==> src/rtl/div_sched.sv <==
// div_sched: in-order request FIFO plus launch/capture controller for the iterative 32x32 divider.
// Optional build macro DIV_ZERO_BYPASS_EN answers zero-divisor requests from IDLE without the divider.
module div_sched #(
    parameter int DEPTH = 2,
    parameter int TAG_W = 6
) (
    input  logic             clk,
    input  logic             rst,
    input  logic             req_valid,
    output logic             req_ready,
    input  logic [1:0]       req_op,
    input  logic [31:0]      req_op1,
    input  logic [31:0]      req_op2,
    input  logic [TAG_W-1:0] req_tag,
    input  logic             flush,
    output logic             div_req,
    output logic [1:0]       div_op,
    output logic [31:0]      div_op1,
    output logic [31:0]      div_op2,
    input  logic             div_done,
    input  logic [31:0]      div_result,
    output logic             div_stall,
    output logic             res_valid,
    input  logic             res_ready,
    output logic [TAG_W-1:0] res_tag,
    output logic [31:0]      res_value
);
    localparam int PTR_W = $clog2(DEPTH);
    localparam logic [PTR_W:0] PTR_ONE = (PTR_W+1)'(1);

    localparam logic [1:0] S_IDLE  = 2'd0;
    localparam logic [1:0] S_ISSUE = 2'd1;
    localparam logic [1:0] S_WAIT  = 2'd2;

    logic [1:0]       op_mem  [DEPTH];
    logic [31:0]      op1_mem [DEPTH];
    logic [31:0]      op2_mem [DEPTH];
    logic [TAG_W-1:0] tag_mem [DEPTH];

    logic [PTR_W:0]   wr_ptr_q, wr_ptr_d;
    logic [PTR_W:0]   rd_ptr_q, rd_ptr_d;
    logic [1:0]       state_q, state_d;
    logic [1:0]       iss_op_q, iss_op_d;
    logic [31:0]      iss_op1_q, iss_op1_d;
    logic [31:0]      iss_op2_q, iss_op2_d;
    logic [TAG_W-1:0] iss_tag_q, iss_tag_d;
    logic             killed_q, killed_d;
    logic             res_valid_q, res_valid_d;
    logic [TAG_W-1:0] res_tag_q, res_tag_d;
    logic [31:0]      res_value_q, res_value_d;

    logic             fifo_empty, fifo_full;
    logic             push, pop, launch, bypass, capture;
    logic [1:0]       head_op;
    logic [31:0]      head_op1, head_op2;
    logic [TAG_W-1:0] head_tag;

    assign fifo_empty = (wr_ptr_q == rd_ptr_q);
    assign fifo_full  = (wr_ptr_q[PTR_W] != rd_ptr_q[PTR_W]) &&
                        (wr_ptr_q[PTR_W-1:0] == rd_ptr_q[PTR_W-1:0]);

    assign head_op  = op_mem[rd_ptr_q[PTR_W-1:0]];
    assign head_op1 = op1_mem[rd_ptr_q[PTR_W-1:0]];
    assign head_op2 = op2_mem[rd_ptr_q[PTR_W-1:0]];
    assign head_tag = tag_mem[rd_ptr_q[PTR_W-1:0]];

    assign req_ready = ~fifo_full;
    assign push      = req_valid & ~fifo_full & ~flush;

    // A killed op never stalls: its result is discarded, so the register's occupancy is irrelevant.
    assign capture   = (state_q == S_WAIT) & div_done & (~res_valid_q | res_ready | killed_q);
    assign div_stall = div_done & ~capture;

    assign div_req   = (state_q == S_ISSUE);
    assign div_op    = iss_op_q;
    assign div_op1   = iss_op1_q;
    assign div_op2   = iss_op2_q;
    assign res_valid = res_valid_q;
    assign res_tag   = res_tag_q;
    assign res_value = res_value_q;

    always_comb begin
        // NOTE: every signal gets a default here so no path leaves it unassigned and infers a latch.
        state_d     = state_q;
        iss_op_d    = iss_op_q;
        iss_op1_d   = iss_op1_q;
        iss_op2_d   = iss_op2_q;
        iss_tag_d   = iss_tag_q;
        killed_d    = killed_q;
        res_valid_d = res_valid_q;
        res_tag_d   = res_tag_q;
        res_value_d = res_value_q;
        wr_ptr_d    = wr_ptr_q;
        rd_ptr_d    = rd_ptr_q;
        pop         = 1'b0;
        launch      = 1'b0;
        bypass      = 1'b0;

        case (state_q)
            S_IDLE: begin
                if (!fifo_empty && !flush) begin
`ifdef DIV_ZERO_BYPASS_EN
                    if (head_op2 == 32'd0) begin
                        bypass = ~res_valid_q | res_ready;
                        pop    = bypass;
                    end else begin
                        pop    = 1'b1;
                        launch = 1'b1;
                    end
`else
                    pop    = 1'b1;
                    launch = 1'b1;
`endif
                end
            end
            S_ISSUE: begin
                state_d = S_WAIT;
                if (flush) killed_d = 1'b1;
            end
            S_WAIT: begin
                if (capture) begin
                    state_d  = S_IDLE;
                    killed_d = 1'b0;
                end else if (flush) begin
                    killed_d = 1'b1;
                end
            end
            default: state_d = S_IDLE;
        endcase

        if (launch) begin
            state_d   = S_ISSUE;
            iss_op_d  = head_op;
            iss_op1_d = head_op1;
            iss_op2_d = head_op2;
            iss_tag_d = head_tag;
        end

        if (res_valid_q && res_ready) res_valid_d = 1'b0;
        if (capture && !killed_q && !flush) begin
            res_valid_d = 1'b1;
            res_value_d = div_result;
            res_tag_d   = iss_tag_q;
        end
        if (bypass) begin
            res_valid_d = 1'b1;
            res_value_d = head_op[1] ? head_op1 : 32'hFFFF_FFFF;
            res_tag_d   = head_tag;
        end
        if (flush) res_valid_d = 1'b0;

        if (flush) begin
            wr_ptr_d = '0;
            rd_ptr_d = '0;
        end else begin
            if (push) wr_ptr_d = wr_ptr_q + PTR_ONE;
            if (pop)  rd_ptr_d = rd_ptr_q + PTR_ONE;
        end
    end

    // NOTE: payload storage has no reset; the pointers alone define which entries are live.
    always_ff @(posedge clk) begin
        if (push) begin
            op_mem[wr_ptr_q[PTR_W-1:0]]  <= req_op;
            op1_mem[wr_ptr_q[PTR_W-1:0]] <= req_op1;
            op2_mem[wr_ptr_q[PTR_W-1:0]] <= req_op2;
            tag_mem[wr_ptr_q[PTR_W-1:0]] <= req_tag;
        end
    end

    // NOTE: state updates use non-blocking assignments so every register samples pre-edge values.
    always_ff @(posedge clk or posedge rst) begin
        if (rst) begin
            wr_ptr_q    <= '0;
            rd_ptr_q    <= '0;
            state_q     <= S_IDLE;
            iss_op_q    <= '0;
            iss_op1_q   <= '0;
            iss_op2_q   <= '0;
            iss_tag_q   <= '0;
            killed_q    <= 1'b0;
            res_valid_q <= 1'b0;
            res_tag_q   <= '0;
            res_value_q <= '0;
        end else begin
            wr_ptr_q    <= wr_ptr_d;
            rd_ptr_q    <= rd_ptr_d;
            state_q     <= state_d;
            iss_op_q    <= iss_op_d;
            iss_op1_q   <= iss_op1_d;
            iss_op2_q   <= iss_op2_d;
            iss_tag_q   <= iss_tag_d;
            killed_q    <= killed_d;
            res_valid_q <= res_valid_d;
            res_tag_q   <= res_tag_d;
            res_value_q <= res_value_d;
        end
    end

endmodule
==> config.mk <==
export PLATFORM = asap7
export DESIGN_NAME = div_sched
export DESIGN_NICKNAME = d
export VERILOG_FILES = /design/src/rtl/div_sched.sv
export SDC_FILE = /design/constraint.sdc
export NUM_CORES = 1
export LEC_CHECK = 0
export ABC_AREA = 0
export BUFFER_PORTS_ARGS = -buffer_cell BUFx3_ASAP7_75t_R
export CAP_MARGIN = 15
export CORE_MARGIN = 1.2
export CORE_UTILIZATION = 50
export CORNER = BC
export DETAILED_ROUTE_END_ITERATION = 7
export GPL_TIMING_DRIVEN = 1
export PLACE_DENSITY_LB_ADDON = 0.3
export REMOVE_ABC_BUFFERS = 1
export SLEW_MARGIN = 20
export SYNTH_ARGS = -nofsm -noshare
export SYNTH_HDL_FRONTEND = slang
export SYNTH_SLANG_ARGS = --single-unit
==> constraint.sdc <==
# times in ps, capacitances in fF
create_clock -name clk -period 230 [get_ports clk]
set_input_delay 23 -clock clk [delete_from_list [all_inputs] [get_ports clk]]
set_output_delay 23 -clock clk [all_outputs]
set_load 0.5 [all_outputs]
==> results of run 1 <==
[cell type report]
cell class / count / area, sq um
Clock buffer: 50 / 7.25
Clock inverter: 4 / 0.233
Fill cell: 1497 / 92.7
Inverter: 263 / 11.6
Multi-Input combinational cell: 619 / 59.0
Sequential cell: 262 / 86.7
Tap cell: 132 / 3.85
Tie cell: 118 / 5.16
Timing Repair Buffer: 678 / 54.9
[cells by family after synthesis]
group | Yosys count | share of synthesized area
buffers and inverters | 351 | 0.113
and+or+nand+nor | 241 | 0.129
xor gates and xnor gates | 5 | 0.00490
other | 1 | 0.000267
DFF | 262 | 0.530
AOI/OAI and AO/OA | 373 | 0.223
[registers in the layout (all words and copies together) (netlist names)]
signal / cells
op1_mem: 64
op2_mem: 64
div_op1: 32
div_op2: 32
res_value: 32
tag_mem: 12
iss_tag_q: 6
res_tag: 6
op_mem: 4
div_op: 2
rd_ptr_q: 2
state_q: 2
wr_ptr_q: 2
killed_q: 1
res_valid: 1
[power by group through the flow]
stage / registers, mW / clock network [mW] / logic [mW]
3_3_place_gp: 3.54 / 0 / 3.19
5_1_grt: 3.56 / 1.45 / 3.80
4_1_cts: 3.50 / 1.39 / 3.50
2_1_floorplan: 3.50 / 0 / 2.40
6_report: 3.52 / 1.39 / 3.64
3_5_place_dp: 3.55 / 0 / 3.21
[synthesized netlist by cell type (2+ instances only)]
library cell | n | area (sq um)
AND4x1 | 2 | 0.204
OA211x2 | 73 | 8.51
DFFHQNx1 | 144 | 42.0
DFFASRHQNx1 | 118 | 44.7
OR3x1 | 76 | 6.65
BUFx6f | 7 | 1.02
OA21x2 | 112 | 11.4
AO21x1 | 184 | 16.1
OAI21x1 | 3 | 0.350
NAND2x1 | 76 | 6.65
OR2x2 | 2 | 0.175
AND2x2 | 8 | 0.700
XOR2x2 | 3 | 0.481
AND3x1 | 75 | 6.56
NOR2x1 | 2 | 0.175
XNOR2x2 | 2 | 0.321
INVx1 | 262 | 11.5
BUFx2 | 80 | 5.83
[worst reg2reg max path, delay by kind of cell, from the launching register on]
family,cells,stage delay (ps)
AND/OR/NAND/NOR,1,61
buffers and inverters,3,52
flip-flops,1,45
AO/OA/AOI/OAI,2,38
XOR/XNOR,1,26
[final timing paths]
path,endpoint,slack [ps],depth (start not counted),start
setup / recovery,op2_mem[0][9]$_DFFE_PP_,5,7,wr_ptr_q[1]$_DFFE_PP0P_
max in group asynchronous,div_op1[17]$_DFFE_PP0P_,184,6,rst
min in group asynchronous,killed_q$_DFFE_PP0P_,8,6,rst
hold reg to reg,op1_mem[0][26]$_DFFE_PP_,45,2,op1_mem[0][26]$_DFFE_PP_
hold / removal,res_valid$_DFFE_PP0P_,6,6,res_ready
setup reg to reg,op2_mem[0][9]$_DFFE_PP_,5,7,wr_ptr_q[1]$_DFFE_PP0P_
[routing by layer]
layer | part of all wire | global-route usage
M7 | 0 | 0
M6 | 0 | 0
M5 | 0.031 | 0.0255
M4 | 0.15 | 0.0325
M3 | 0.49 | 0.237
M2 | 0.32 | 0.256
[what timing repair did]
| action | 4_1_cts | 5_1_grt |
|---|---|---|
| hold buffers | 339 | 90 |
| setup endpoints to repair | 0 | 40 |
| resized for setup | 0 | 9 |
| hold endpoints to repair | 301 | 89 |
| setup buffers | 0 | 1 |
==> impl_metrics.csv, run 1 <==
group,metric,value,unit
yosys,ys_seq_area_frac,0.530,
clock_network,root_buffer,"BUFx4",
yosys,ys_ff_latch,262,
clock_network,cts_max_level,1,
global_routing,grt_use_total,0.113,
pwr,powerDensity,37400,nW/um^2
pwr,p_int,5.94,mW
yosys,post_synth.cell_area_avg,0.133,sq um
run_status,outcome,"finished, final reports clean",
routing,wl_m2,1390,um
routing,viasPerCell,6.67,
critical_path,max_stage_delay,45,ps
placement,portBuffers,217,
yosys,syn-cell-area,164,sq um
final_layout,final_nets,2082,
critical_path,worst_setup_path_start_kind,"register",
placement,dp_hpwl,2290,um
final_layout,fin_area,229,sq um
critical_path,crit_arrival,295,ps
critical_path,critPathTopFamily,"buffers and inverters",
routing,drt.antenna.violating_nets,0,
die,initial_core_util,0.509,
critical_path,crit_buf_inv,3,
die,die_h,20.5,um
yosys,ys_types,22,
clock_network,tritoncts,"done",
sta,setup_violations,0,
routing,routed_wirelength,4280,um
sta,worst_pin_slew,133,ps
clock_network,clkSinkCount,262,
critical_path,critPathKind,"register to register",
die,die_x,20.5,um
sta,rsz0062_at_grt,"no",
pwr,pwr-share-clk,0.163,
sta,timing.setup.tns,0,ps
yosys,synthCells,1233,
routing,route.m4.wl,662,um
die,fp.dieArea,420,sq um
run,maxCapViolations,0,
final_layout,mostFrequentLayoutCell,"BUFx2",
critical_path,cp_cell_sequence,"BUFx3, XNOR2x2, OA21x2, BUFx6f, AND3x1, BUFx2, AO21x1",
global_routing,overflow,0,
sta,max_freq,4.44,GHz
routing,via_count,14180,
routing,drc,0,
clock_network,clkLatencyLatePin,75,ps
clock_network,numCtsBuffers,30,
routing,wire_per_inst,2.01,um
pwr,comb_power_share,0.426,
critical_path,worst-endpoint-required,300,ps
global_routing,grt_pass1_wl,6290,um
final_layout,mostFrequentLayoutCells,"437 x BUFx2, 262 x INVx1, 233 x BUFx3",
yosys,synthArstFlopShare,0.450,
final_layout,antenna_cells,0,
final_layout,stdcell_count,2126,
critical_path,critPathSlowestCell,"DFFASRHQNx1",
sta,timing_hold_violations_final,0,
sta,relSlewSlack,0.584,
placement,placed_cell_area,188,sq um
pwr,peakVddDrop,9310,uV
sta,whs,5.61,ps
sta,final.setup.worst_slack,4.58,ps
placement,gp_congestion,0.562,
placement,post-place-ws,20.6,ps
pwr,seqPwrFrac,0.412,
final_layout,drive_above_1_share,0.473,
die,ios,218,
die,rows,66,
routing,drt_iter0_markers,320,
sta,final-max-slew-violation-count,0,
hold_path,hp-class,"input port to register",
sta,skew,5.38,ps
routing,dr.pass1.iters,4,
global_routing,first_global_vias,12905,
final_layout,syn2layout_area_growth,39.8,%
placement,dp.cells,1639,
critical_path,cp_max_fo,47,
routing,wl_m3,2100,um
yosys,ys_warn_count,1,
final_layout,fin_util,0.712,
clock_network,clkTransAtPathRegs,13,ps
pwr,p_sw,2.61,mW
pwr,power_leakage,128,nW
clock_network,clockBufferDepth,3,
die,core,321,sq um
global_routing,grt_max_degree,148,
pwr,power,8.55,mW
pwr,switching_share,0.305,
sta,final_period_minus_worst_setup_slack,225,ps
yosys,synth-main-ff-cell,"DFFHQNx1",
critical_path,end_kind,"register",
sta,fin_crit_sh,0.980,
Note: power is estimated with default switching activity, not from simulation.
==> run 2, diff against run 1 <==
--- a/config.mk
+++ b/config.mk
@@ -6,7 +6,7 @@
 export NUM_CORES = 1
 export LEC_CHECK = 0
 export ABC_AREA = 0
-export BUFFER_PORTS_ARGS = -buffer_cell BUFx3_ASAP7_75t_R
+export BUFFER_PORTS_ARGS = -buffer_cell BUFx2_ASAP7_75t_R
 export CAP_MARGIN = 15
 export CORE_MARGIN = 1.2
 export CORE_UTILIZATION = 50
==> run 2 against run 1 <==
Compared with the run above:
- clock-buffer cell count up 5
- via count down 1.1%
- clock skew up 0.97 ps
- wire length down 2.4%
- setup slack better by 4.5 ps
- critical endpoint is now div_stall
- largest power group is now sequential cells
==> impl_metrics.csv, run 2 (synthesis gave the netlist of run 1 again) <==
group,metric,value,unit
sta,final-max-slew-violation-count,0,
final_layout,antenna_cells,0,
global_routing,first_global_vias,12804,
routing,drt.antenna.violating_nets,0,
pwr,power,8.39,mW
clock_network,clkSinkCount,262,
final_layout,final_nets,2076,
critical_path,cp_cell_sequence,"INVx2, AND3x1, OAI21x1, AND2x2, BUFx2",
clock_network,cts_max_level,1,
clock_network,clkLatencyLatePin,76,ps
sta,timing_hold_violations_final,0,
die,rows,66,
clock_network,clkTransAtPathRegs,13,ps
critical_path,crit_arrival,198,ps
placement,gp_congestion,0.568,
die,die_x,20.5,um
pwr,switching_share,0.305,
pwr,power_leakage,122,nW
clock_network,numCtsBuffers,30,
routing,routed_wirelength,4180,um
sta,setup_violations,0,
sta,whs,2.46,ps
pwr,p_sw,2.56,mW
die,initial_core_util,0.509,
critical_path,cp_max_fo,3,
clock_network,clockBufferDepth,3,
hold_path,hp-class,"input port to register",
sta,fin_crit_sh,0.961,
die,core,321,sq um
placement,dp_hpwl,2290,um
final_layout,mostFrequentLayoutCell,"BUFx2",
global_routing,grt_use_total,0.112,
routing,viasPerCell,6.61,
hold_path,min_from,"req_op2[23]",
critical_path,critPathKind,"register to output port",
routing,route.m4.wl,605,um
hold_path,worstHoldPathCells,5,
critical_path,end_kind,"output port",
routing,wl_m2,1330,um
pwr,p_int,5.82,mW
sta,max_freq,4.53,GHz
final_layout,syn2layout_area_growth,37.1,%
die,ios,218,
final_layout,mostFrequentLayoutCells,"652 x BUFx2, 260 x INVx1, 184 x AO21x1",
die,die_h,20.5,um
pwr,peakVddDrop,9100,uV
global_routing,overflow,0,
critical_path,r2r-end,"div_op2[2]$_DFFE_PP0P_",
hold_path,min_to,"op2_mem[1][23]$_DFFE_PP_",
sta,relSlewSlack,0.529,
clock_network,root_buffer,"BUFx4",
final_layout,drive_above_1_share,0.470,
routing,via_count,14020,
critical_path,worst-endpoint-required,207,ps
final_layout,nFillCells,1495,
critical_path,crit_buf_inv,2,
critical_path,r2r_slack,11,ps
sta,final_period_minus_worst_setup_slack,221,ps
die,fp.dieArea,420,sq um
placement,portBuffers,217,
critical_path,timing.rr.start,"rd_ptr_q[0]$_DFFE_PP0P_",
pwr,pwr-share-clk,0.173,
pwr,seqPwrFrac,0.419,
critical_path,reg2reg_depth,7,
sta,worst_pin_slew,151,ps
routing,wl_m3,2110,um
critical_path,max_stage_delay,49,ps
run,maxCapViolations,0,
critical_path,worst_setup_path_start_kind,"register",
sta,skew,6.34,ps
clock_network,tritoncts,"done",
routing,drt_iter0_markers,325,
sta,timing.setup.tns,0,ps
routing,wire_per_inst,1.97,um
critical_path,critPathTopFamily,"flip-flops",
global_routing,grt_pass1_wl,6220,um
critical_path,critPathSlowestCell,"DFFASRHQNx1",
pwr,powerDensity,37400,nW/um^2
routing,drc,0,
routing,dr.pass1.iters,4,
pwr,comb_power_share,0.407,
run_status,outcome,"finished, final reports clean",
global_routing,grt_max_degree,74,
sta,rsz0062_at_grt,"no",
-- run 2: cell types whose count changed in the layout (fill, tap and decap cells not counted), moves of 2 or more --
cell,previous run,this run
NAND2x1,67,74
BUFx3,233,16
INVx1,262,260
NAND2x2,9,2
BUFx16f,2,0
BUFx2,437,652
BUFx6f,12,17
-- run 2: repair_timing --
action                                  4_1_cts  5_1_grt
setup buffers                                 0        2
endpoints found under the setup margin        1        1
gates resized for setup                       1        0
hold buffers                                340       82
hold endpoints to repair                    240       81
-- run 2: power groups by stage --
stage | combinational [mW] | sequential, mW | clock (mW)
floorplan | 2.40 | 3.50 | 0
global placement | 3.03 | 3.55 | 0
detailed placement | 3.05 | 3.56 | 0
CTS | 3.33 | 3.51 | 1.45
global route | 3.58 | 3.55 | 1.51
finish | 3.42 | 3.52 | 1.45
-- run 2: cell type report --
class | instances | area (sq um) | area share
Clock inverter | 1 | 0.0437 | 0.000195
Multi-Input combinational cell | 619 | 58.6 | 0.261
Sequential cell | 262 | 86.7 | 0.387
Tie cell | 118 | 5.16 | 0.0230
Timing Repair Buffer | 672 | 50.5 | 0.225
Tap cell | 132 | 3.85 | 0.0172
Clock buffer | 55 | 7.86 | 0.0350
Inverter | 263 | 11.6 | 0.0517
-- run 2: worst max path at each step --
stage	from	end	slack, ps	cells past startpoint
CTS	state_q[1]$_DFFE_PP0P_	div_stall	3	5
global route	state_q[0]$_DFFE_PP0P_	div_stall	0.2	5
global placement	rd_ptr_q[0]$_DFFE_PP0P_	div_op1[0]$_DFFE_PP0P_	24	7
finish	state_q[1]$_DFFE_PP0P_	div_stall	9	5
detailed placement	rd_ptr_q[0]$_DFFE_PP0P_	div_op1[22]$_DFFE_PP0P_	22	7
floorplan	rd_ptr_q[0]$_DFFE_PP0P_	op1_mem[1][0]$_DFFE_PP_	-466	4
-- run 2: metrics by stage --
| stage | cell area (sq um) | setup WS, ps | util | cells |
|---|---|---|---|---|
| 2_1_floorplan | 162 | -466 | - | 1262 |
| 3_3_place_gp | 185 | 23.5 | 0.577 | 1642 |
| 3_5_place_dp | 185 | 22.1 | 0.577 | 1642 |
| 4_1_cts | 218 | 2.93 | 0.679 | 2038 |
| 5_1_grt | 224 | 0.250 | 0.698 | 2122 |
| 6_report | 224 | 9.05 | 0.698 | 2122 |
-- run 2: worst min-delay path: cells and delay by family --
kind / cells / cell delay, ps
buffers and inverters: 3 / 36
and+or+nand+nor: 1 / 18
AOI/OAI and AO/OA: 1 / 12
-- run 2: routing by layer --
layer | global-route usage | vias up | part of all wire
M3 | 0.242 | 1121 | 0.51
M2 | 0.251 | 7424 | 0.32
M1 | - | 5318 | -
M7 | 0 | - | 0
M4 | 0.0319 | 157 | 0.14
M5 | 0.0208 | 0 | 0.030
M6 | 0 | 0 | 0
==> run 3, diff against run 2 <==
--- a/config.mk
+++ b/config.mk
@@ -13,7 +13,7 @@
 export CORNER = BC
 export DETAILED_ROUTE_END_ITERATION = 7
 export GPL_TIMING_DRIVEN = 1
-export PLACE_DENSITY_LB_ADDON = 0.3
+export PLACE_DENSITY = 0.76
 export REMOVE_ABC_BUFFERS = 1
 export SLEW_MARGIN = 20
 export SYNTH_ARGS = -nofsm -noshare
==> constraint.sdc (replaced) <==
# times in ps, capacitances in fF
create_clock -name clk -period 185 [get_ports clk]
set_input_delay 18.5 -clock clk [delete_from_list [all_inputs] [get_ports clk]]
set_output_delay 18.5 -clock clk [all_outputs]
set_load 0.5 [all_outputs]
==> run 3 against run 2 <==
Compared with the run above:
- the flow now finishes with violations (negative hold slack, negative setup slack)
- largest cell class unchanged
- global-route usage up 1.1 points
- wire length rose by 21%
- first-iteration DRC count is 0.31% higher
- largest power group is now combinational cells
- critical endpoint unchanged
- core utilization is 5.5 points higher
- total power is 33% higher
- sequential power increased by 24%
==> impl_metrics.csv, run 3 (synthesis gave the netlist of run 1 again) <==
group,metric,value,unit
placement,portBuffers,217,
critical_path,cp-startpoint,"state_q[1]$_DFFE_PP0P_",
die,fp.dieArea,420,sq um
final_layout,stdcell_count,2227,
die,die_h,20.5,um
routing,routed_wirelength,5050,um
critical_path,crit_arrival,198,ps
critical_path,worst-endpoint-required,167,ps
hold_path,hp-class,"input port to asynchronous set/reset pin",
run_status,violations,"negative hold slack, negative setup slack",
sta,final.setup.worst_slack,-31.1,ps
pwr,powerDensity,45900,nW/um^2
routing,drc,0,
sta,setup_violations,252,
sta,timing_hold_violations_final,1,
placement,placed_cell_area,188,sq um
critical_path,worst_setup_path_start_kind,"register",
pwr,peakVddDrop,12500,uV
routing,drt.antenna.violating_nets,0,
final_layout,mostFrequentLayoutCell,"BUFx2",
critical_path,r2r_slack,-26,ps
routing,via_count,15254,
sta,max_freq,4.63,GHz
sta,final-max-slew-violation-count,0,
clock_network,tritoncts,"done",
critical_path,critPathKind,"register to output port",
critical_path,timing.rr.start,"rd_ptr_q[1]$_DFFE_PP0P_",
final_layout,mostFrequentLayoutCells,"637 x BUFx2, 260 x INVx1, 184 x AO21x1",
routing,dr.pass1.iters,4,
final_layout,antenna_cells,0,
run_status,outcome,"finished with violations",
placement,dp.cells,1665,
routing,drt_iter0_markers,326,
final_layout,syn2layout_area_growth,47.9,%
sta,final_period_minus_worst_setup_slack,216,ps
final_layout,final_nets,2182,
sta,fin_crit_sh,1.17,
sta,skew,6.29,ps
routing,wire_per_inst,2.27,um
run,maxCapViolations,0,
sta,whs,-1.08,ps
sta,worst_pin_slew,77.8,ps
critical_path,end_kind,"output port",
clock_network,clockBufferDepth,3,
clock_network,clkLatencyLatePin,76,ps
sta,rsz0062_at_grt,"yes",
clock_network,root_buffer,"BUFx4",
critical_path,cp_max_fo,2,
final_layout,fin_area,242,sq um
clock_network,clkSinkCount,262,
sta,timing.setup.tns,-3726,ps
placement,gp_congestion,0.576,
clock_network,numCtsBuffers,29,
die,initial_core_util,0.509,
routing,viasPerCell,6.85,
global_routing,overflow,0,
clock_network,clkTransAtPathRegs,12,ps
placement,post-place-ws,-2.97,ps
global_routing,grt_use_total,0.123,
clock_network,cts_max_level,1,
die,core,321,sq um
global_routing,grt_pass1_wl,6770,um
die,ios,218,
global_routing,first_global_vias,13230,
global_routing,grt_max_degree,40,
placement,dp_hpwl,2480,um
die,die_x,20.5,um
final_layout,drive_above_1_share,0.497,
die,rows,66,
sta,relSlewSlack,0.757,
pwr,power_leakage,145,nW
## run 3: cell count changes in the layout (fill, tap and decap cells not counted), sizes merged
cell	previous run	this run
BUF	727	827
INV	264	266
NAND2	76	78
NOR2	2	3
## run 3: repair_timing
| item | CTS | global route |
|---|---|---|
| pin swaps | 39 | 141 |
| gates resized for setup | 64 | 119 |
| hold endpoints to repair | 301 | 32 |
| setup endpoints to repair | 109 | 229 |
| setup buffers | 12 | 35 |
| hold buffers | 350 | 63 |
| cloned | 14 | 38 |
## run 3: area by class of cell
type / instances / area, sq um
repair buffers: 775 / 67.5
clock inverters: 2 / 0.117
fillers: 1248 / 79.4
inverters: 263 / 11.6
clock buffers: 52 / 7.63
repair inverters: 1 / 0.117
flip-flops and latches: 262 / 86.7
multi-input cells: 622 / 59.2
tie cells: 118 / 5.16
well taps: 132 / 3.85
## run 3: stage by stage
stage	util	total power [mW]	hold slack, ps
2_1_floorplan	-	7.16	13.8
3_3_place_gp	0.585	8.27	32.6
3_5_place_dp	0.585	8.31	32.5
4_1_cts	0.704	10.6	-21.0
5_1_grt	0.753	11.4	-0.671
6_report	0.753	11.1	-1.08
## run 3: final timing paths
| kind | to | depth (start not counted) |
|---|---|---|
| hold reg to reg | op1_mem[0][3]$_DFFE_PP_ | 2 |
| setup / recovery | div_stall | 6 |
| min in group clk | op2_mem[0][15]$_DFFE_PP_ | 6 |
| hold / removal | res_valid$_DFFE_PP0P_ | 6 |
| max in group asynchronous | div_op1[12]$_DFFE_PP0P_ | 6 |
| setup reg to reg | div_op2[22]$_DFFE_PP0P_ | 9 |
## run 3: power by group
part | internal [mW] | switching (mW) | total [mW]
registers | 3.91 | 0.470 | 4.38
clock network | 1.02 | 0.768 | 1.78
logic | 2.74 | 2.21 | 4.95
total | 7.67 | 3.45 | 11.1
## run 3: critical path, stage by stage (launching register included)
cell,delay [ps]
DFFASRHQNx1,42
BUFx3,18
INVx3,5
AND3x1,20
OAI21x1,10
AND2x2,15
BUFx3,12
## run 3: routing by layer
metal,global-route usage,wire [um],up-vias
M1,-,-,5532
M2,0.280,1510,8052
M3,0.261,2570,1484
M4,0.0349,801,184
M5,0.0248,172,2
M6,0,1,0
M7,0,0,-
